This run uses the ASAP7 PDK with modified .lib files. The gates' delay, capacitance and power values were changed, so the results differ from those of the original ASAP7. The other PDK files (.lef, .gds, wire RC) are unchanged.

===== config.mk =====
export PLATFORM = asap7
export DESIGN_NAME = c17_pipe_ctrl_flat
export DESIGN_NICKNAME = d
export VERILOG_FILES = /design/src/rtl/c17_pipe_ctrl_pkg.sv /design/src/rtl/c17_pipe_ctrl_if.sv /design/src/rtl/c17_pipe_ctrl_rr_arbiter.sv /design/src/rtl/c17_pipe_ctrl.sv /design/src/flat_wrapper.sv
export SDC_FILE = /design/constraint.sdc
export NUM_CORES = 1
export LEC_CHECK = 0
export BUFFER_PORTS_ARGS = -buffer_cell BUFx2_ASAP7_75t_R
export CAP_MARGIN = 20
export CELL_PAD_IN_SITES_DETAIL_PLACEMENT = 1
export CELL_PAD_IN_SITES_GLOBAL_PLACEMENT = 1
export CORE_UTILIZATION = 30
export CORNER = WC
export CTS_BUF_LIST = BUFx4_ASAP7_75t_R
export DETAILED_ROUTE_END_ITERATION = 10
export PLACE_DENSITY_LB_ADDON = 0.25
export SLEW_MARGIN = 20
export SYNTH_ARGS = -nofsm -noshare
export SYNTH_HDL_FRONTEND = slang
export SYNTH_SLANG_ARGS = --single-unit
export WC_NLDM_LIB_FILES = /design/modified/asap7sc7p5t_AO_RVT_SS_nldm_211120.lib /design/modified/asap7sc7p5t_INVBUF_RVT_SS_nldm_220122.lib /design/modified/asap7sc7p5t_OA_RVT_SS_nldm_211120.lib /design/modified/asap7sc7p5t_SIMPLE_RVT_SS_nldm_211120.lib /design/modified/asap7sc7p5t_SEQ_RVT_SS_nldm_220123.lib

===== constraint.sdc =====
# times in ps, capacitances in fF
create_clock -name clk -period 593 [get_ports clk]
set_clock_uncertainty 15 [all_clocks]
set_input_delay 88.95 -clock clk [delete_from_list [all_inputs] [get_ports clk]]
set_output_delay 88.95 -clock clk [all_outputs]
set_load 5 [all_outputs]

===== src/rtl/c17_pipe_ctrl_pkg.sv =====
// Shared types and widths for the c17 pipeline controller.
package c17_pipe_ctrl_pkg;

  typedef enum logic [1:0] {
    ST_IDLE  = 2'd0,
    ST_RUN   = 2'd1,
    ST_DRAIN = 2'd2
  } state_e;

  localparam int VEC_W = 5;
  localparam int RES_W = 2;
  localparam int CNT_W = 16;

endpackage


===== src/rtl/c17_pipe_ctrl_if.sv =====
// Requester-side bus: request handshake plus the one-hot response return.
interface c17_pipe_ctrl_if
  import c17_pipe_ctrl_pkg::*;
#(
  parameter int NREQ = 2
);
  logic [NREQ-1:0]       req_valid;
  logic [VEC_W*NREQ-1:0] req_vec;
  logic [NREQ-1:0]       req_ready;
  logic [NREQ-1:0]       rsp_valid;
  logic [RES_W-1:0]      rsp_data;

  modport master (output req_valid, req_vec, input req_ready, rsp_valid, rsp_data);
  modport slave  (input req_valid, req_vec, output req_ready, rsp_valid, rsp_data);
endinterface


===== src/rtl/c17_pipe_ctrl_rr_arbiter.sv =====
// Round-robin arbiter: searches from the requester after the last winner and
// moves its pointer only when the caller reports an accepted grant.
module rr_arbiter #(
  parameter int NREQ = 2
) (
  input  logic            clk,
  input  logic            rst,
  input  logic [NREQ-1:0] req,
  input  logic            advance,
  output logic [NREQ-1:0] grant
);
  localparam int IDX_W = (NREQ > 1) ? $clog2(NREQ) : 1;
  localparam int SUM_W = IDX_W + 1;

  logic [IDX_W-1:0] ptr_q, ptr_d, win_s, cand_s;
  logic [SUM_W-1:0] sum_s;
  logic             found_s, hit_s;

  always_comb begin
    grant   = '0;
    win_s   = ptr_q;
    found_s = 1'b0;
    hit_s   = 1'b0;
    sum_s   = '0;
    cand_s  = '0;
    for (int i = 0; i < NREQ; i++) begin
      sum_s  = {1'b0, ptr_q} + SUM_W'(i);
      cand_s = (sum_s >= SUM_W'(NREQ)) ? IDX_W'(sum_s - SUM_W'(NREQ)) : IDX_W'(sum_s);
      hit_s  = !found_s && req[cand_s];
      grant[cand_s] = grant[cand_s] | hit_s;
      win_s   = hit_s ? cand_s : win_s;
      found_s = found_s | hit_s;
    end
  end

  always_comb begin
    ptr_d = ptr_q;
    if (advance) begin
      ptr_d = (win_s == IDX_W'(NREQ - 1)) ? '0 : win_s + IDX_W'(1);
    end else begin
      ptr_d = ptr_q;
    end
  end

  always_ff @(posedge clk) begin
    if (rst) begin
      ptr_q <= '0;
    end else begin
      ptr_q <= ptr_d;
    end
  end

endmodule


===== src/rtl/c17_pipe_ctrl.sv =====
// c17_pipe_ctrl: shares one pipelined c17 datapath among NREQ requesters and
// routes each result back to its issuer in issue order.
module c17_pipe_ctrl
  import c17_pipe_ctrl_pkg::*;
#(
  parameter int NREQ     = 2,
  parameter int PIPE_LAT = 2
) (
  input  logic             clk,
  input  logic             rst,
  c17_pipe_ctrl_if.slave   req_if,
  output logic [VEC_W-1:0] dp_in,
  input  logic [RES_W-1:0] dp_out,
  input  logic             drain,
  output logic             idle,
  output logic [CNT_W-1:0] issue_cnt
);
  localparam int IDX_W = (NREQ > 1) ? $clog2(NREQ) : 1;

  state_e            state_q, state_d;
  logic [NREQ-1:0]   arb_req_s, grant_s;
  logic              grant_en_s, xfer_s, pipe_empty_s;
  logic [VEC_W-1:0]  sel_vec_s, dp_in_q, dp_in_d;
  logic [IDX_W-1:0]  sel_id_s;
  logic [PIPE_LAT:0] tag_vld_q, tag_vld_d;
  logic [IDX_W-1:0]  tag_id_q [PIPE_LAT+1];
  logic [IDX_W-1:0]  tag_id_d [PIPE_LAT+1];
  logic [NREQ-1:0]   rsp_valid_q, rsp_valid_d;
  logic [RES_W-1:0]  rsp_data_q, rsp_data_d;
  logic [CNT_W-1:0]  cnt_q, cnt_d;

  // Drain wins over a same-cycle request, so it closes the grant gate directly.
  assign grant_en_s   = !rst && !drain && (state_q != ST_DRAIN);
  assign arb_req_s    = req_if.req_valid & {NREQ{grant_en_s}};
  assign xfer_s       = |grant_s;
  assign pipe_empty_s = ~|tag_vld_q;

  rr_arbiter #(.NREQ(NREQ)) u_arb (
    .clk     (clk),
    .rst     (rst),
    .req     (arb_req_s),
    .advance (xfer_s),
    .grant   (grant_s)
  );

  always_comb begin
    sel_vec_s = '0;
    sel_id_s  = '0;
    for (int i = 0; i < NREQ; i++) begin
      sel_vec_s = sel_vec_s | (req_if.req_vec[i*VEC_W +: VEC_W] & {VEC_W{grant_s[i]}});
      sel_id_s  = sel_id_s | (IDX_W'(i) & {IDX_W{grant_s[i]}});
    end
  end

  always_comb begin
    dp_in_d     = xfer_s ? sel_vec_s : dp_in_q;
    cnt_d       = xfer_s ? cnt_q + CNT_W'(1) : cnt_q;
    tag_vld_d   = {tag_vld_q[PIPE_LAT-1:0], xfer_s};
    tag_id_d[0] = sel_id_s;
    for (int j = 1; j <= PIPE_LAT; j++) begin
      tag_id_d[j] = tag_id_q[j-1];
    end
    // The last tag stage lines up with dp_out, so it qualifies the response.
    rsp_valid_d = tag_vld_q[PIPE_LAT] ? (NREQ'(1) << tag_id_q[PIPE_LAT]) : '0;
    rsp_data_d  = tag_vld_q[PIPE_LAT] ? dp_out : rsp_data_q;
  end

  always_comb begin
    state_d = state_q;
    case (state_q)
      ST_IDLE: begin
        if (drain)                       state_d = ST_DRAIN;
        else if (|req_if.req_valid)      state_d = ST_RUN;
        else                             state_d = ST_IDLE;
      end
      ST_RUN: begin
        if (drain)                                    state_d = ST_DRAIN;
        else if (!(|req_if.req_valid) && pipe_empty_s) state_d = ST_IDLE;
        else                                          state_d = ST_RUN;
      end
      ST_DRAIN: begin
        if (!drain && pipe_empty_s) state_d = ST_IDLE;
        else                        state_d = ST_DRAIN;
      end
      default: state_d = ST_IDLE;
    endcase
  end

  always_ff @(posedge clk) begin
    if (rst) begin
      state_q     <= ST_IDLE;
      dp_in_q     <= '0;
      cnt_q       <= '0;
      tag_vld_q   <= '0;
      rsp_valid_q <= '0;
      rsp_data_q  <= '0;
      for (int j = 0; j <= PIPE_LAT; j++) tag_id_q[j] <= '0;
    end else begin
      state_q     <= state_d;
      dp_in_q     <= dp_in_d;
      cnt_q       <= cnt_d;
      tag_vld_q   <= tag_vld_d;
      rsp_valid_q <= rsp_valid_d;
      rsp_data_q  <= rsp_data_d;
      for (int j = 0; j <= PIPE_LAT; j++) tag_id_q[j] <= tag_id_d[j];
    end
  end

  assign req_if.req_ready = grant_s;
  assign req_if.rsp_valid = rsp_valid_q;
  assign req_if.rsp_data  = rsp_data_q;
  assign dp_in            = dp_in_q;
  assign idle             = (state_q == ST_IDLE);
  assign issue_cnt        = cnt_q;

endmodule


===== src/flat_wrapper.sv =====
// flat-port wrapper written by rule: the top's interface ports become plain ports
module c17_pipe_ctrl_flat import c17_pipe_ctrl_pkg::*;
#(
  parameter int NREQ     = 2,
  parameter int PIPE_LAT = 2
)
  (clk, rst, dp_in, dp_out, drain, idle, issue_cnt, req_if_req_valid, req_if_req_vec, req_if_req_ready, req_if_rsp_valid, req_if_rsp_data);
  c17_pipe_ctrl_if #(.NREQ(NREQ)) req_if_i ();
  input  logic clk;
  input  logic rst;
  output logic [VEC_W-1:0] dp_in;
  input  logic [RES_W-1:0] dp_out;
  input  logic drain;
  output logic idle;
  output logic [CNT_W-1:0] issue_cnt;
  input wire logic [$bits(req_if_i.req_valid)-1:0] req_if_req_valid;
  input wire logic [$bits(req_if_i.req_vec)-1:0] req_if_req_vec;
  output wire logic [$bits(req_if_i.req_ready)-1:0] req_if_req_ready;
  output wire logic [$bits(req_if_i.rsp_valid)-1:0] req_if_rsp_valid;
  output wire logic [$bits(req_if_i.rsp_data)-1:0] req_if_rsp_data;
  assign req_if_i.req_valid = req_if_req_valid;
  assign req_if_i.req_vec = req_if_req_vec;
  assign req_if_req_ready = req_if_i.req_ready;
  assign req_if_rsp_valid = req_if_i.rsp_valid;
  assign req_if_rsp_data = req_if_i.rsp_data;
  c17_pipe_ctrl #(.NREQ(NREQ), .PIPE_LAT(PIPE_LAT)) u_core (.clk(clk), .rst(rst), .req_if(req_if_i), .dp_in(dp_in), .dp_out(dp_out), .drain(drain), .idle(idle), .issue_cnt(issue_cnt));
endmodule

===== asap7_excerpts/config.mk =====
# Excerpt of asap7/config.mk
# The design's config.mk overrides what is set with ?=.
export DONT_USE_CELLS          = *x1p*_ASAP7* *xp*_ASAP7*
export DONT_USE_CELLS          += SDF* ICG*
export MIN_ROUTING_LAYER       ?= M2
export MIN_CLK_ROUTING_LAYER   ?= M4
export MAX_ROUTING_LAYER       ?= M7

===== asap7_excerpts/tech.lef =====
# Excerpt of asap7/lef/asap7_tech_1x_201209.lef
LAYER M1
  TYPE ROUTING ;
  DIRECTION VERTICAL ;
  PITCH 0.036 ;
  WIDTH 0.018 ;
END M1
LAYER M2
  TYPE ROUTING ;
  DIRECTION HORIZONTAL ;
  WIDTH 0.018 ;
  PITCH 0.045 0.036 ;
END M2
LAYER M3
  TYPE ROUTING ;
  DIRECTION VERTICAL ;
  PITCH 0.036 ;
  WIDTH 0.018 ;
END M3
LAYER M4
  TYPE ROUTING ;
  DIRECTION HORIZONTAL ;
  PITCH 0.048 ;
  WIDTH 0.024 ;
END M4
LAYER M5
  TYPE ROUTING ;
  DIRECTION VERTICAL ;
  PITCH 0.048 ;
  WIDTH 0.024 ;
END M5
LAYER M6
  TYPE ROUTING ;
  DIRECTION HORIZONTAL ;
  PITCH 0.064 ;
  WIDTH 0.032 ;
END M6
LAYER M7
  TYPE ROUTING ;
  DIRECTION VERTICAL ;
  PITCH 0.064 ;
  WIDTH 0.032 ;
  TYPE ROUTING ;
  DIRECTION VERTICAL ;
END M7
# Excerpt of asap7/lef/asap7sc7p5t_28_R_1x_220121a.lef
SITE asap7sc7p5t
  CLASS CORE ;
  SIZE 0.054 BY 0.270 ;
END asap7sc7p5t

===== asap7_excerpts/setRC.tcl =====
# Excerpt of asap7/setRC.tcl
# kohm/um and fF/um, for estimates until the routed wires are extracted.
set_layer_rc -layer M2 -resistance 4.62311E-02 -capacitance 1.84542E-01
set_layer_rc -layer M3 -resistance 3.63251E-02 -capacitance 1.53955E-01
set_layer_rc -layer M4 -resistance 2.03083E-02 -capacitance 1.89434E-01
set_layer_rc -layer M5 -resistance 1.93005E-02 -capacitance 1.71593E-01
set_layer_rc -layer M6 -resistance 1.18619E-02 -capacitance 1.76146E-01
set_layer_rc -layer M7 -resistance 1.25311E-02 -capacitance 1.47030E-01
set_wire_rc -signal -resistance 3.23151E-02 -capacitance 1.73323E-01
set_wire_rc -clock -resistance 5.13971E-02 -capacitance 1.44549E-01

===== asap7_excerpts/modified/cells.lib =====
/* modified .lib (not the original values) */
/* An excerpt, not the whole library; the values are the modified ones that the flow read. It holds,
   for a selection of cell families, the type with the most instances after synthesis (run 1). Some
   cells of the worst setup path after layout (run 1) are included. Some of that path's arcs have
   their delay table, with only the index points near the path's slews and loads. Of an arc's
   conditions, only those that set its delay on the path are kept. The other tables are samples, cut
   to their first index points. All files have the units and conditions of the first. Everything
   else is left out. */
/* /design/modified/asap7sc7p5t_AO_RVT_SS_nldm_211120.lib (modified) */
library (asap7sc7p5t_AO_RVT_SS_nldm_211120) {
  delay_model : table_lookup;
  capacitive_load_unit (1,ff);
  leakage_power_unit : "1pW";
  time_unit : "1ps";
  voltage_unit : "1V";
  nom_voltage : 0.63;
  lu_table_template (delay_template_7x7_x1) {
    variable_1 : input_net_transition;
    variable_2 : total_output_net_capacitance;
  }
  cell (AO21x1_ASAP7_75t_R) {
    area : 0.08748;
    leakage_power () {
      value : 686.095;
    }
    pin (Y) {
      direction : output;
      function : "(A1 * A2) + (B)";
      timing () {
        related_pin : "A1";
        timing_sense : positive_unate;
        timing_type : combinational;
        cell_rise (delay_template_7x7_x1) {
          index_1 ("5, 10");
          index_2 ("0.72, 1.44");
          values ( \
            "24.5304, 29.7503", \
            "25.7857, 31.0087" \
          );
        }
      }
    }
    pin (A1) {
      direction : input;
      capacitance : 0.684293;
    }
    pin (A2) {
      direction : input;
      capacitance : 0.702575;
    }
    pin (B) {
      direction : input;
      capacitance : 0.703758;
    }
  }
}
/* /design/modified/asap7sc7p5t_INVBUF_RVT_SS_nldm_220122.lib (modified) */
library (asap7sc7p5t_INVBUF_RVT_SS_nldm_211120) {
  lu_table_template (delay_template_7x7_x1) {
    variable_1 : input_net_transition;
    variable_2 : total_output_net_capacitance;
  }
  power_lut_template (power_template_7x7_x1) {
    variable_1 : input_transition_time;
    variable_2 : total_output_net_capacitance;
  }
  cell (BUFx2_ASAP7_75t_R) {
    area : 0.0729;
    leakage_power () {
      value : 1150.4;
    }
    pin (Y) {
      direction : output;
      function : "A";
      timing () {
        related_pin : "A";
        timing_sense : positive_unate;
        timing_type : combinational;
        cell_rise (delay_template_7x7_x1) {
          index_1 ("5, 10");
          index_2 ("1.44, 2.88, 5.76");
          values ( \
            "24.163, 29.4078, 38.9717", \
            "26.0412, 31.3093, 40.7749" \
          );
        }
      }
    }
    pin (A) {
      direction : input;
      capacitance : 0.45585;
    }
  }
  cell (INVx1_ASAP7_75t_R) {
    area : 0.04374;
    leakage_power () {
      value : 318.221;
    }
    pin (Y) {
      direction : output;
      function : "!A";
      timing () {
        related_pin : "A";
        timing_sense : negative_unate;
        timing_type : combinational;
        cell_rise (delay_template_7x7_x1) {
          index_1 ("5, 10");
          index_2 ("0.72, 1.44");
          values ( \
            "8.2469, 12.1373", \
            "9.71556, 13.6328" \
          );
        }
      }
      internal_power () {
        related_pin : "A";
        rise_power (power_template_7x7_x1) {
          index_1 ("5, 10");
          index_2 ("0.72, 1.44");
          values ( \
            "0.163952, 0.166483", \
            "0.159265, 0.162873" \
          );
        }
      }
    }
    pin (A) {
      direction : input;
      capacitance : 0.578766;
    }
  }
}
/* /design/modified/asap7sc7p5t_OA_RVT_SS_nldm_211120.lib (modified) */
library (asap7sc7p5t_OA_RVT_SS_nldm_211120) {
  lu_table_template (delay_template_7x7_x1) {
    variable_1 : input_net_transition;
    variable_2 : total_output_net_capacitance;
  }
  power_lut_template (power_template_7x7_x1) {
    variable_1 : input_transition_time;
    variable_2 : total_output_net_capacitance;
  }
  cell (OA211x2_ASAP7_75t_R) {
    area : 0.11664;
    leakage_power () {
      value : 987.677;
    }
    pin (Y) {
      direction : output;
      function : "(A1 * B * C) + (A2 * B * C)";
      internal_power () {
        related_pin : "C";
        when : "(!A1 * A2 * B)";
        rise_power (power_template_7x7_x1) {
          index_1 ("5, 10, 20");
          index_2 ("1.44, 2.88, 5.76");
          values ( \
            "0.20477, 0.210136, 0.217766", \
            "0.203807, 0.209189, 0.216889", \
            "0.202111, 0.207921, 0.215513" \
          );
        }
      }
    }
    pin (A1) {
      direction : input;
      capacitance : 0.61995;
    }
    pin (A2) {
      direction : input;
      capacitance : 0.659522;
    }
    pin (B) {
      direction : input;
      capacitance : 0.499971;
    }
    pin (C) {
      direction : input;
      capacitance : 0.513964;
    }
  }
  cell (OAI21x1_ASAP7_75t_R) {
    area : 0.11664;
    pin (Y) {
      direction : output;
      function : "(!A1 * !A2) + (!B)";
      timing () {
        related_pin : "B";
        timing_sense : negative_unate;
        timing_type : combinational;
        when : "(!A1 * A2)";
        cell_rise (delay_template_7x7_x1) {
          index_1 ("20, 40, 80");
          index_2 ("0.72, 1.44");
          values ( \
            "16.8026, 20.6061", \
            "22.18, 27.4921", \
            "28.8349, 36.3608" \
          );
        }
      }
    }
    pin (A1) {
      direction : input;
      capacitance : 1.40869;
    }
    pin (A2) {
      direction : input;
      capacitance : 1.19788;
    }
    pin (B) {
      direction : input;
      capacitance : 1.59956;
    }
  }
}
/* /design/modified/asap7sc7p5t_SIMPLE_RVT_SS_nldm_211120.lib (modified) */
library (asap7sc7p5t_SIMPLE_RVT_SS_nldm_211120) {
  lu_table_template (delay_template_7x7_x1) {
    variable_1 : input_net_transition;
    variable_2 : total_output_net_capacitance;
  }
  cell (AND3x1_ASAP7_75t_R) {
    area : 0.08748;
    leakage_power () {
      value : 949.914;
    }
    pin (Y) {
      direction : output;
      function : "(A * B * C)";
      timing () {
        related_pin : "A";
        timing_sense : positive_unate;
        timing_type : combinational;
        cell_rise (delay_template_7x7_x1) {
          index_1 ("5, 10");
          index_2 ("0.72, 1.44");
          values ( \
            "25.8904, 30.6002", \
            "26.8677, 31.5498" \
          );
        }
      }
    }
    pin (A) {
      direction : input;
      capacitance : 0.499288;
    }
    pin (B) {
      direction : input;
      capacitance : 0.465131;
    }
    pin (C) {
      direction : input;
      capacitance : 0.464412;
    }
  }
  cell (NAND2x1_ASAP7_75t_R) {
    area : 0.08748;
    leakage_power () {
      value : 438.557;
    }
    pin (Y) {
      direction : output;
      function : "(!A) + (!B)";
      timing () {
        related_pin : "A";
        timing_sense : negative_unate;
        timing_type : combinational;
        cell_rise (delay_template_7x7_x1) {
          index_1 ("5, 10");
          index_2 ("0.72, 1.44");
          values ( \
            "11.775, 15.5087", \
            "13.0684, 16.8342" \
          );
        }
      }
    }
    pin (A) {
      direction : input;
      capacitance : 1.06363;
    }
    pin (B) {
      direction : input;
      capacitance : 1.06311;
    }
  }
  cell (NOR2x1_ASAP7_75t_R) {
    area : 0.08748;
    leakage_power () {
      value : 1000.87;
    }
    pin (Y) {
      direction : output;
      function : "(!A * !B)";
      timing () {
        related_pin : "A";
        timing_sense : negative_unate;
        timing_type : combinational;
        cell_rise (delay_template_7x7_x1) {
          index_1 ("5, 10");
          index_2 ("0.72, 1.44, 2.88");
          values ( \
            "15.0603, 20.0824, 30.017", \
            "16.8229, 21.8823, 31.8577" \
          );
        }
      }
    }
    pin (A) {
      direction : input;
      capacitance : 0.855587;
    }
    pin (B) {
      direction : input;
      capacitance : 0.869645;
    }
  }
  cell (OR3x1_ASAP7_75t_R) {
    area : 0.08748;
    leakage_power () {
      value : 600.87;
    }
    pin (Y) {
      direction : output;
      function : "(A) + (B) + (C)";
    }
    pin (A) {
      direction : input;
      capacitance : 0.516228;
    }
    pin (B) {
      direction : input;
      capacitance : 0.480249;
    }
    pin (C) {
      direction : input;
      capacitance : 0.480739;
    }
  }
  cell (OR4x2_ASAP7_75t_R) {
    area : 0.11664;
    pin (Y) {
      direction : output;
      function : "(A) + (B) + (C) + (D)";
      timing () {
        related_pin : "B";
        timing_sense : positive_unate;
        timing_type : combinational;
        cell_fall (delay_template_7x7_x1) {
          index_1 ("20, 40, 80");
          index_2 ("2.88, 5.76, 11.52");
          values ( \
            "95.1484, 109.211, 131.738", \
            "99.9826, 114.015, 136.53", \
            "110.444, 124.392, 146.816" \
          );
        }
      }
    }
    pin (A) {
      direction : input;
      capacitance : 0.519261;
    }
    pin (B) {
      direction : input;
      capacitance : 0.477302;
    }
    pin (C) {
      direction : input;
      capacitance : 0.475072;
    }
    pin (D) {
      direction : input;
      capacitance : 0.491888;
    }
  }
  cell (OR5x1_ASAP7_75t_R) {
    area : 0.11664;
    pin (Y) {
      direction : output;
      function : "(A) + (B) + (C) + (D) + (E)";
      timing () {
        related_pin : "E";
        timing_sense : positive_unate;
        timing_type : combinational;
        cell_fall (delay_template_7x7_x1) {
          index_1 ("40, 80");
          index_2 ("1.44, 2.88");
          values ( \
            "103.165, 116.949", \
            "109.499, 123.225" \
          );
        }
      }
    }
    pin (A) {
      direction : input;
      capacitance : 0.454075;
    }
    pin (B) {
      direction : input;
      capacitance : 0.408655;
    }
    pin (C) {
      direction : input;
      capacitance : 0.407202;
    }
    pin (D) {
      direction : input;
      capacitance : 0.408406;
    }
    pin (E) {
      direction : input;
      capacitance : 0.44337;
    }
  }
  cell (XNOR2x2_ASAP7_75t_R) {
    area : 0.16038;
    leakage_power () {
      value : 1246.38;
    }
    pin (Y) {
      direction : output;
      function : "(A * B) + (!A * !B)";
      timing () {
        related_pin : "A";
        timing_sense : positive_unate;
        timing_type : combinational;
        when : "B";
        cell_rise (delay_template_7x7_x1) {
          index_1 ("5, 10, 20");
          index_2 ("1.44, 2.88");
          values ( \
            "36.7375, 43.5174", \
            "38.2622, 45.0445", \
            "41.2671, 48.037" \
          );
        }
      }
    }
    pin (A) {
      direction : input;
      capacitance : 1.14578;
    }
    pin (B) {
      direction : input;
      capacitance : 1.09066;
    }
  }
}
/* /design/modified/asap7sc7p5t_SEQ_RVT_SS_nldm_220123.lib (modified) */
library (asap7sc7p5t_SEQ_RVT_SS_nldm_220123) {
  lu_table_template (delay_template_7x7) {
    variable_1 : input_net_transition;
    variable_2 : total_output_net_capacitance;
  }
  power_lut_template (passive_power_template_7x1) {
    variable_1 : input_transition_time;
  }
  cell (DFFHQNx1_ASAP7_75t_R) {
    area : 0.2916;
    leakage_power () {
      value : 1259.3;
    }
    pin (QN) {
      direction : output;
      function : "IQN";
      timing () {
        related_pin : "CLK";
        timing_sense : non_unate;
        timing_type : rising_edge;
        cell_fall (delay_template_7x7) {
          index_1 ("10, 20, 40, 80");
          index_2 ("2.88, 5.76");
          values ( \
            "85.7005, 103.412", \
            "89.0572, 106.776", \
            "95.4096, 113.132", \
            "105.291, 123.011" \
          );
        }
      }
    }
    pin (CLK) {
      direction : input;
      capacitance : 0.41984;
      internal_power () {
        when : "(!D * !QN)";
        fall_power (passive_power_template_7x1) {
          index_1 ("5, 10, 20");
          values ( \
            "0.487406, 0.485135, 0.48071" \
          );
        }
      }
    }
    pin (D) {
      direction : input;
      capacitance : 0.493242;
    }
    ff (IQN,IQNN) {
      clocked_on : "CLK";
      next_state : "!D";
    }
  }
}

Results with the modified .lib:
# The excerpt's cells in the synthesized netlist (run 1)

Cells by type:

| cell                          | number | total area (sq um) |
|---|---|---|
| INVx1                         | 36     | 1.575 |
| DFFHQNx1                      | 34     | 9.914 |
| NOR2x1                        | 14     | 1.225 |
| OR3x1                         | 12     | 1.050 |
| OA211x2                       | 11     | 1.283 |
| AO21x1                        | 9      | 0.787 |
| BUFx2                         | 9      | 0.656 |
| AND3x1                        | 7      | 0.612 |
| OAI21x1                       | 5      | 0.583 |
| NAND2x1                       | 5      | 0.437 |
| OR5x1                         | 2      | 0.233 |
| XNOR2x2                       | 1      | 0.160 |
| OR4x2                         | 1      | 0.117 |
| types not in the excerpt (14) | 39     | 4.243 |
| all cells                     | 185    | 22.876 |

# Slew, load and delay along the final worst setup path (run 1)

With extracted wires. A load is pins plus wire; the timer also models wire resistance, so a delay can differ from the table's value at that load.

Kind: register -> register
Launch clock arrival: 77.4 ps

Arcs:

| cell     | timing arc | transitions  | wire delay to the input (ps) | input slew (ps) | fanout | output load (fF) | arc delay (ps) | arrival at the output (ps) |
|---|---|---|---|---|---|---|---|---|
| DFFHQNx1 | CLK -> QN  | rise -> fall | 0.0                          | 32.4            | 6      | 4.12             | 100.4          | 177.8 |
| OR4x2    | B -> Y     | fall -> fall | 0.3                          | 64.4            | 5      | 3.91             | 110.9          | 289.1 |
| OR5x1    | E -> Y     | fall -> fall | 0.5                          | 52.5            | 2      | 1.67             | 107.3          | 396.9 |
| OR5x1    | E -> Y     | fall -> fall | 0.1                          | 45.5            | 1      | 1.63             | 105.8          | 502.8 |
| OAI21x1  | B -> Y     | fall -> rise | 0.1                          | 45.0            | 1      | 0.53             | 21.5           | 524.4 |

Arrival time: 524.5 ps
Data required time: 634.5 ps
Slack: 110.0 ps

Results with the modified .lib:
==> results.tsv, run 1 <==
metric	value	unit
M2 WL	208	um
crit-path most repeated cell	OR5x1	
compound-cell area share of the yosys netlist	17.5	%
Critical Path Max Stage Delay	111	ps
Residual DRC	0	
crit path kind	register to register	
post-route setup TNS	0	ps
Multi-input gate area	10.6	um2
crit path max fanout	6	
Die Width	10.7	um
Max Clock Freq	2.07	GHz
Layout area overhead	22.8	%
status	completed	
gpl congestion	0.529	
RSZ-0062 raised after global routing	false	
slowest CP cell	OR4x2	
grt M4 use	3.44	%
full die area	115	um2
Simple-Gate Fraction of Synth Area	28.4	%
largest family of logic cells by synthesized area	simple AND/OR/NAND/NOR gates	
setup violators final	0	
H-tree levels	2	
post-synthesis register bit count	34	
Cells after Synth	185	
All-Layer GR Usage	5.51	%
Reg2Reg Depth	4	
Post-DRT Antenna Nets	0	
Pleak	175	nW
largest net degree at the start of global routing	24	
Period minus WS final	483	ps
first-pass GRT wire length	794	um
hpwl dp	357	um
CTS clk-pin slew, worst paths	32	ps
peak supply drop	1.25	mV
register area	9.91	um2
FF-to-FF setup slack	110	ps
power density over cell area	4230	nW/um2
Routed M4 length	50	um
Critical Path RT	634	ps
drt pass-1 iters	2	
CTS max path bufs	2	
share of cells above drive strength 1	35.8	%
Tightest Pin Transition	205	ps
worst reg2reg path startpoint	u_core.issue_cnt[8]$_SDFFE_PP0P_	
nature of the critical path startpoint	register	
filler cell count	472	
asr flop ratio synth	0	%
Max Slew Vio Count	0	
setup bufs post-CTS	0	
Initial Util	30.5	%
CTS sink cnt	34	
Hold Crit Class	primary input to register	
Adder-Cell Fraction of Synth Area	0	%
ant diodes	0	
Synth Flop Type	DFFHQNx1	
M2 Resource Use GR	12.4	%
Crit. End Element	register	
worst path cell trace	OR4x2 > OR5x1 > OR5x1 > OAI21x1	
DR vias/cell	5.83	
CTS tree	done	
Global Route M3 Usage	9.37	%
Post-CTS Resized	0	
post-route clock period utilization	81.5	%
mean post-synth cell area	0.124	um2
XOR/XNOR Fraction of Synth Area	0.701	%
most frequent cells in the layout	BUFx2, INVx1, DFFHQNx1	
root buf cell	BUFx4	
WL M3	206	um
Mapped Nets	202	
Synth cell types	27	
Post-Route WL	484	um
Rel. slew slack	35.9	%
FF-to-FF End	u_core.issue_cnt[15]$_SDFFE_PP0P_	
dpl ws	111	ps
Final nets	245	
core area	75.1	um2
post-synthesis sequential area ratio	43.3	%
critical path arrival	524	ps
die height	10.7	um
wire per inst	1.65	um
total number of vias	1709	
count of hold-fix buffers inserted at cts	0	
grt total ovfl	0	
setup slack after layout	110	ps
hold wc startpoint	drain	
commonest non-fill, non-tap cell in the layout	BUFx2	
vias in the first global route	1639	
Row Count	32	
Ys Warns	2	
iteration-0 DRC count of the detailed router	44	
GRT Max-Usage Layer	M2	
CP endpoint	u_core.issue_cnt[15]$_SDFFE_PP0P_	
Clk Latency, worst-skew pair	78	ps
Worst Setup SP	u_core.issue_cnt[8]$_SDFFE_PP0P_	
final hold violation count	0	
max-cap violations	0	
Port Buf Inserts	44	
I/O pin count	45	
Synth Cell Area	22.9	um2
total CTS buffers	5	
## critical path: cells and delay by family (launching register included)
kind | cells | cell delay (ps)
AO/OA/AOI/OAI | 1 | 22
flip-flops | 1 | 100
AND/OR/NAND/NOR | 3 | 324
## per-stage QoR
stage | util [%] | instance area, um2 | total power (W) | cells | hold WS, ps
floorplan | - | 22.9 | 0.0000738 | 185 | 52.8
global placement | 36.5 | 27.4 | 0.0000785 | 285 | 52.9
detailed placement | 36.5 | 27.4 | 0.0000785 | 285 | 53.7
CTS | 37.4 | 28.1 | 0.000120 | 293 | 27.6
global route | 37.4 | 28.1 | 0.000122 | 293 | 26.7
finish | 37.4 | 28.1 | 0.000119 | 293 | 28.4
## metal layers
layer,vias up,part of all wire (%)
M1,713,-
M2,886,43
M3,86,43
M4,24,10
M5,0,3.9
M6,0,0
M7,-,0
## final cells by class
class | instances | share of cell area [%]
clock buffer | 5 | 1.82
multi-input combinational | 105 | 37.9
sequential | 34 | 35.3
inverter | 36 | 5.61
clock inverter | 3 | 0.675
timing repair buffer | 46 | 12.0
tap | 64 | 6.65
## sequential cells by signal, indices dropped and copies added (netlist names)
| register | cells |
|---|---|
| u_core.dp_in | 5 |
| u_core.issue_cnt | 16 |
| u_core.req_if.rsp_data | 2 |
| u_core.req_if.rsp_valid | 2 |
| u_core.state_q | 2 |
| u_core.tag_id_q | 3 |
| u_core.tag_vld_q | 3 |
| u_core.u_arb.ptr_q | 1 |
## where the power goes
group          internal (W)  switching [W]
Combinational    0.00000818     0.00000712
Sequential        0.0000594     0.00000123
Clock             0.0000245      0.0000183
## kinds of logic (layout without fill, tap and decap cells)
group,count (synthesis),count (layout)
compound gates,36,36
xor+xnor,1,1
buf+inv,46,90
flops,34,34
simple gates,68,68
## Yosys cell counts, types with 5 or more instances
| cell type | count | area [um2] |
|---|---|---|
| AO32x1 | 5 | 0.583 |
| OR2x2 | 6 | 0.525 |
| OA211x2 | 11 | 1.28 |
| INVx1 | 36 | 1.57 |
| BUFx2 | 9 | 0.656 |
| AND3x1 | 7 | 0.612 |
| DFFHQNx1 | 34 | 9.91 |
| AO21x1 | 9 | 0.787 |
| AND2x2 | 6 | 0.525 |
| OR3x1 | 12 | 1.05 |
| NOR2x1 | 14 | 1.22 |
| AND5x1 | 5 | 0.583 |
| OAI21x1 | 5 | 0.583 |
| NAND2x1 | 5 | 0.437 |
## worst min path at each step
stage | end | slack (ps) | cells past startpoint
CTS | u_core.state_q[0]$_SDFF_PP0_ | 28 | 3
finish | u_core.state_q[0]$_SDFF_PP0_ | 28 | 3
floorplan | u_core.tag_id_q[0][1]$_SDFF_PP0_ | 53 | 1
detailed placement | u_core.tag_id_q[0][1]$_SDFF_PP0_ | 54 | 1
global placement | u_core.tag_id_q[0][1]$_SDFF_PP0_ | 53 | 1
global route | u_core.state_q[0]$_SDFF_PP0_ | 27 | 3
No activity file was read; power rests on OpenSTA's default activity.
==> run 2, diff against run 1 <==
==> constraint.sdc (replaced) <==
# times in ps, capacitances in fF
create_clock -name clk -period 460 [get_ports clk]
set_clock_uncertainty 15 [all_clocks]
set_input_delay 69 -clock clk [delete_from_list [all_inputs] [get_ports clk]]
set_output_delay 69 -clock clk [all_outputs]
set_load 5 [all_outputs]
Results with the modified .lib:
==> results.tsv, run 2 (synthesis results as in run 1) <==
metric	value	unit
status	completed	
RSZ-0062 raised after global routing	false	
Period minus WS final	437	ps
Rel. slew slack	51.5	%
Critical Path Max Stage Delay	104	ps
Layout area overhead	28.7	%
crit-path most repeated cell	OR5x1	
total number of vias	1767	
Crit. End Element	register	
power density over cell area	5350	nW/um2
iteration-0 DRC count of the detailed router	40	
share of cells above drive strength 1	40.2	%
Row Count	32	
final hold violation count	0	
commonest non-fill, non-tap cell in the layout	BUFx2	
nature of the critical path startpoint	register	
H-tree levels	2	
CTS max path bufs	2	
CTS tree	done	
setup bufs post-CTS	0	
Reg2Reg Depth	4	
post-route setup TNS	0	ps
critical path arrival	481	ps
Post-Route WL	482	um
Internal Power	0.000122	W
Pleak	196	nW
drt pass-1 iters	2	
logic gate share of total power	13.6	%
Clk pwr share	36.9	%
Die Width	10.7	um
Hold Crit Class	primary input to register	
Sw Ratio	22.7	%
root buf cell	BUFx4	
Final nets	260	
P_sw	0.0000358	W
slowest CP cell	OR5x1	
max reg flops	16	
Tightest Pin Transition	155	ps
setup violators final	0	
peak supply drop	1.40	mV
worst path cell trace	OR4x2 > OR5x1 > OR5x1 > OAI21x1	
I/O pin count	45	
part of the power in registers	49.5	%
crit path max fanout	3	
most frequent cells in the layout	BUFx2, INVx1, DFFHQNx1	
Post-DRT Antenna Nets	0	
grt total ovfl	0	
WHS Path Cells	3	
die height	10.7	um
Port Buf Inserts	44	
Clk Latency, worst-skew pair	78	ps
Residual DRC	0	
wire per inst	1.56	um
DR vias/cell	5.74	
filler cell count	496	
CTS sink cnt	34	
Initial Util	30.5	%
full die area	115	um2
vias in the first global route	1758	
Max Slew Vio Count	0	
Post-CTS Resized	0	
max-cap violations	0	
core area	75.1	um2
total CTS buffers	5	
post-route clock period utilization	95.0	%
ant diodes	0	
CTS clk-pin slew, worst paths	34	ps
Finished Core Util	39.2	%
count of hold-fix buffers inserted at cts	0	
crit path kind	register to register	
Max Clock Freq	2.29	GHz
Critical Path RT	504	ps
All-Layer GR Usage	5.40	%
hpwl dp	374	um
largest net degree at the start of global routing	19	
gpl congestion	0.525	
first-pass GRT wire length	790	um
==> run 2: cell types whose count changed in the layout (fill, tap and decap cells not counted) <==
cell,change
INVx5,+1
INVx1,-1
INVx3,+2
INVx2,-1
INVx4,-1
BUFx3,+15
==> run 2: cell type report <==
| cell class | count | area [um2] | area share [%] |
|---|---|---|---|
| inverters | 36 | 1.57 | 5.35 |
| multi-input cells | 105 | 10.6 | 36.1 |
| well taps | 64 | 1.87 | 6.34 |
| flip-flops and latches | 34 | 9.91 | 33.7 |
| repair buffers | 61 | 4.69 | 15.9 |
| clock buffers | 5 | 0.510 | 1.73 |
| clock inverters | 3 | 0.248 | 0.842 |
==> run 2: power by group through the flow <==
| stage | clock network, W | logic (W) | registers [W] |
|---|---|---|---|
| floorplan | 0 | 0.0000144 | 0.0000807 |
| global placement | 0 | 0.0000216 | 0.0000809 |
| detailed placement | 0 | 0.0000216 | 0.0000809 |
| CTS | 0.0000593 | 0.0000217 | 0.0000780 |
| global route | 0.0000616 | 0.0000223 | 0.0000780 |
| finish | 0.0000581 | 0.0000214 | 0.0000780 |
==> run 2: per-stage QoR <==
stage	area [um2]	total power, W	hold WS (ps)	setup WS, ps	instances
after global placement	28.7	0.000103	53.3	30.5	300
final	29.5	0.000158	7.74	23.2	308
after detailed placement	28.7	0.000102	53.8	24.5	300
after floorplan	22.9	0.0000951	52.8	5.11	185
after global routing	29.5	0.000162	6.30	14.4	308
after CTS	29.5	0.000159	6.55	22.6	308
==> run 2: per-layer routing <==
layer  vias up  GRT usage [%]  wire (um)
M1         743              -          -
M6           0              0          0
M5           0           1.71         18
M4          20           3.52         51
M7           -              0          0
M2         933           11.5        202
M3          71           9.89        209
==> run 2: worst paths after layout <==
path / slack, ps / end / from
worst min register to register: 50 / u_core.tag_id_q[0][2]$_SDFF_PP0_ / u_core.tag_id_q[0][1]$_SDFF_PP0_
worst min-delay path: 8 / u_core.state_q[0]$_SDFF_PP0_ / drain
worst max-delay path: 23 / u_core.issue_cnt[15]$_SDFFE_PP0P_ / u_core.issue_cnt[10]$_SDFFE_PP0P_
worst max register to register: 23 / u_core.issue_cnt[15]$_SDFFE_PP0P_ / u_core.issue_cnt[10]$_SDFFE_PP0P_
==> run 2: worst max-delay path, delay by kind of cell (launching register included) <==
family	cells	cell delay (ps)
and+or+nand+nor	3	296
DFF	1	85
AOI/OAI and AO/OA	1	22
==> run 3, diff against run 2 <==
--- a/config.mk
+++ b/config.mk
@@ -5,6 +5,7 @@
 export SDC_FILE = /design/constraint.sdc
 export NUM_CORES = 1
 export LEC_CHECK = 0
+export ABC_AREA = 1
 export BUFFER_PORTS_ARGS = -buffer_cell BUFx2_ASAP7_75t_R
 export CAP_MARGIN = 20
 export CELL_PAD_IN_SITES_DETAIL_PLACEMENT = 1
@@ -13,8 +14,8 @@
 export CORNER = WC
 export CTS_BUF_LIST = BUFx4_ASAP7_75t_R
 export DETAILED_ROUTE_END_ITERATION = 10
+export MAX_ROUTING_LAYER = M5
 export PLACE_DENSITY_LB_ADDON = 0.25
-export SLEW_MARGIN = 20
 export SYNTH_ARGS = -nofsm -noshare
 export SYNTH_HDL_FRONTEND = slang
 export SYNTH_SLANG_ARGS = --single-unit
Results with the modified .lib:
==> results.tsv, run 3 <==
metric	value	unit
status	completed	
Residual DRC	0	
grt total ovfl	0	
Adder-Cell Fraction of Synth Area	0	%
Max Slew Vio Count	0	
Simple-Gate Fraction of Synth Area	36.9	%
Final nets	266	
I/O pin count	45	
worst reg2reg path startpoint	u_core.state_q[1]$_SDFF_PP0_	
largest family of logic cells by synthesized area	simple AND/OR/NAND/NOR gates	
XOR/XNOR Fraction of Synth Area	0	%
H-tree levels	2	
power density over cell area	4910	nW/um2
Cells after Synth	201	
setup bufs post-CTS	0	
Post-DRT Antenna Nets	0	
max reg flops	16	
count leader, synth	DFFHQNx1	
DR vias/cell	5.49	
mean post-synth cell area	0.125	um2
total number of vias	1730	
Synth Flop Type	DFFHQNx1	
Ys Warns	2	
wire per inst	1.52	um
drt pass-1 iters	2	
post-route clock period utilization	93.4	%
Pwr Total	0.000151	W
Hold Crit Class	primary input to register	
hpwl dp	387	um
crit path max fanout	6	
post-synthesis sequential area ratio	39.4	%
peak supply drop	1.41	mV
vias in the first global route	1804	
first-pass GRT wire length	792	um
largest net degree at the start of global routing	16	
post-synthesis register bit count	34	
root buf cell	BUFx4	
asr flop ratio synth	0	%
Max Clock Freq	2.33	GHz
Crit. End Element	primary output	
crit path kind	register to primary output	
hold wc startpoint	req_if_req_valid[1]	
top post-synthesis cells by area	DFFHQNx1, NAND2x1, NAND3x1	
gpl congestion	0.548	
Clk Latency, worst-skew pair	76	ps
Mapped Nets	218	
Port Buf Inserts	44	
Layout area overhead	21.7	%
final instance area	30.6	um2
ant diodes	0	
Post-Route WL	479	um
final hold violation count	0	
full die area	125	um2
setup violators final	0	
count of hold-fix buffers inserted at cts	0	
area post-placement	30.0	um2
Period minus WS final	429	ps
max-cap violations	0	
die height	11.2	um
Tightest Pin Transition	93.0	ps
Synth Cell Area	25.2	um2
iteration-0 DRC count of the detailed router	26	
CTS clk-pin slew, worst paths	30	ps
Row Count	33	
core area	81.3	um2
Synth cell types	22	
post-route setup TNS	0	ps
Worst Setup SP	u_core.state_q[1]$_SDFF_PP0_	
compound-cell area share of the yosys netlist	14.6	%
CTS max path bufs	2	
critical path arrival	345	ps
nature of the critical path startpoint	register	
Die Width	11.2	um
Post-CTS Resized	0	
commonest non-fill, non-tap cell in the layout	BUFx2	
Finished Core Util	37.7	%
Critical Path RT	376	ps
Initial Util	31.0	%
All-Layer GR Usage	6.46	%
CTS sink cnt	34	
share of cells above drive strength 1	31.7	%
synth cell count leaders	DFFHQNx1, INVx1, NAND2x1, AND3x1, NOR2x1	
total CTS buffers	5	
RSZ-0062 raised after global routing	false	
post-synth top area share	39.4	%
area leader, netlist	DFFHQNx1	
Pleak	185	nW
CTS tree	done	
most frequent cells in the layout	BUFx2, DFFHQNx1, INVx1	
Rel. slew slack	70.9	%
==> run 3: changes by cell type in the layout (fill, tap and decap cells not counted), sizes merged, moves of 5 or more <==
cell / previous run / this run
NAND2: 5 / 26
AND3: 7 / 20
OR2: 7 / 0
OA211: 11 / 0
AO32: 5 / 0
NAND3: 0 / 12
AOI21: 2 / 12
AND5: 5 / 0
OR3: 12 / 0
BUF: 66 / 53
==> run 3: kinds of logic after synthesis <==
| family | count (synthesis) |
|---|---|
| buffers and inverters | 43 |
| AO/OA/AOI/OAI | 34 |
| AND/OR/NAND/NOR | 90 |
| flip-flops | 34 |
==> run 3: worst paths after layout <==
kind	endpoint	slack, ps	cells past startpoint
max reg2reg	u_core.issue_cnt[12]$_SDFFE_PP0P_	91	8
min	u_core.tag_id_q[0][0]$_SDFF_PP0_	2	2
min reg2reg	u_core.tag_id_q[0][2]$_SDFF_PP0_	53	1
max	req_if_req_ready[1]	31	5
==> run 3: layout make-up <==
| type | instances | area [um2] |
|---|---|---|
| Inverter | 36 | 1.63 |
| Fill cell | 516 | 50.7 |
| Timing Repair Buffer | 48 | 3.56 |
| Tap cell | 66 | 1.92 |
| Sequential cell | 34 | 9.91 |
| Clock buffer | 5 | 0.510 |
| Clock inverter | 2 | 0.117 |
| Multi-Input combinational cell | 124 | 13.0 |
==> run 3: stage by stage <==
| stage | std cells | setup slack (ps) | hold WS (ps) |
|---|---|---|---|
| finish | 315 | 30.5 | 2.22 |
| global route | 315 | 14.2 | 0.385 |
| CTS | 315 | 27.1 | 1.48 |
| detailed placement | 308 | 74.3 | 53.9 |
| global placement | 308 | 78.4 | 53.6 |
| floorplan | 201 | 98.0 | 52.8 |
==> run 3: per-layer routing <==
| layer | up-vias | routed length, um | global-route usage [%] | part of all wire, % |
|---|---|---|---|---|
| M1 | 732 | - | - | - |
| M2 | 900 | 212 | 11.0 | 44 |
| M3 | 69 | 214 | 9.54 | 45 |
| M4 | 29 | 31 | 2.08 | 6.5 |
| M5 | 0 | 20 | 1.69 | 4.2 |
| M6 | 0 | 0 | - | 0 |
| M7 | - | 0 | - | 0 |
==> run 3: worst max-delay path: stages, from the launching register on <==
cell,delay (ps)
DFFHQNx1,83
INVx1,28
NAND2x1,37
AND2x2,43
AND3x1,34
BUFx2,42
==> run 3: where the power goes <==
group,internal [W],total [W],switching (W)
clock,0.0000303,0.0000518,0.0000216
combinational,0.0000104,0.0000209,0.0000104
sequential,0.0000766,0.0000779,0.00000123
total,0.000117,0.000151,0.0000332
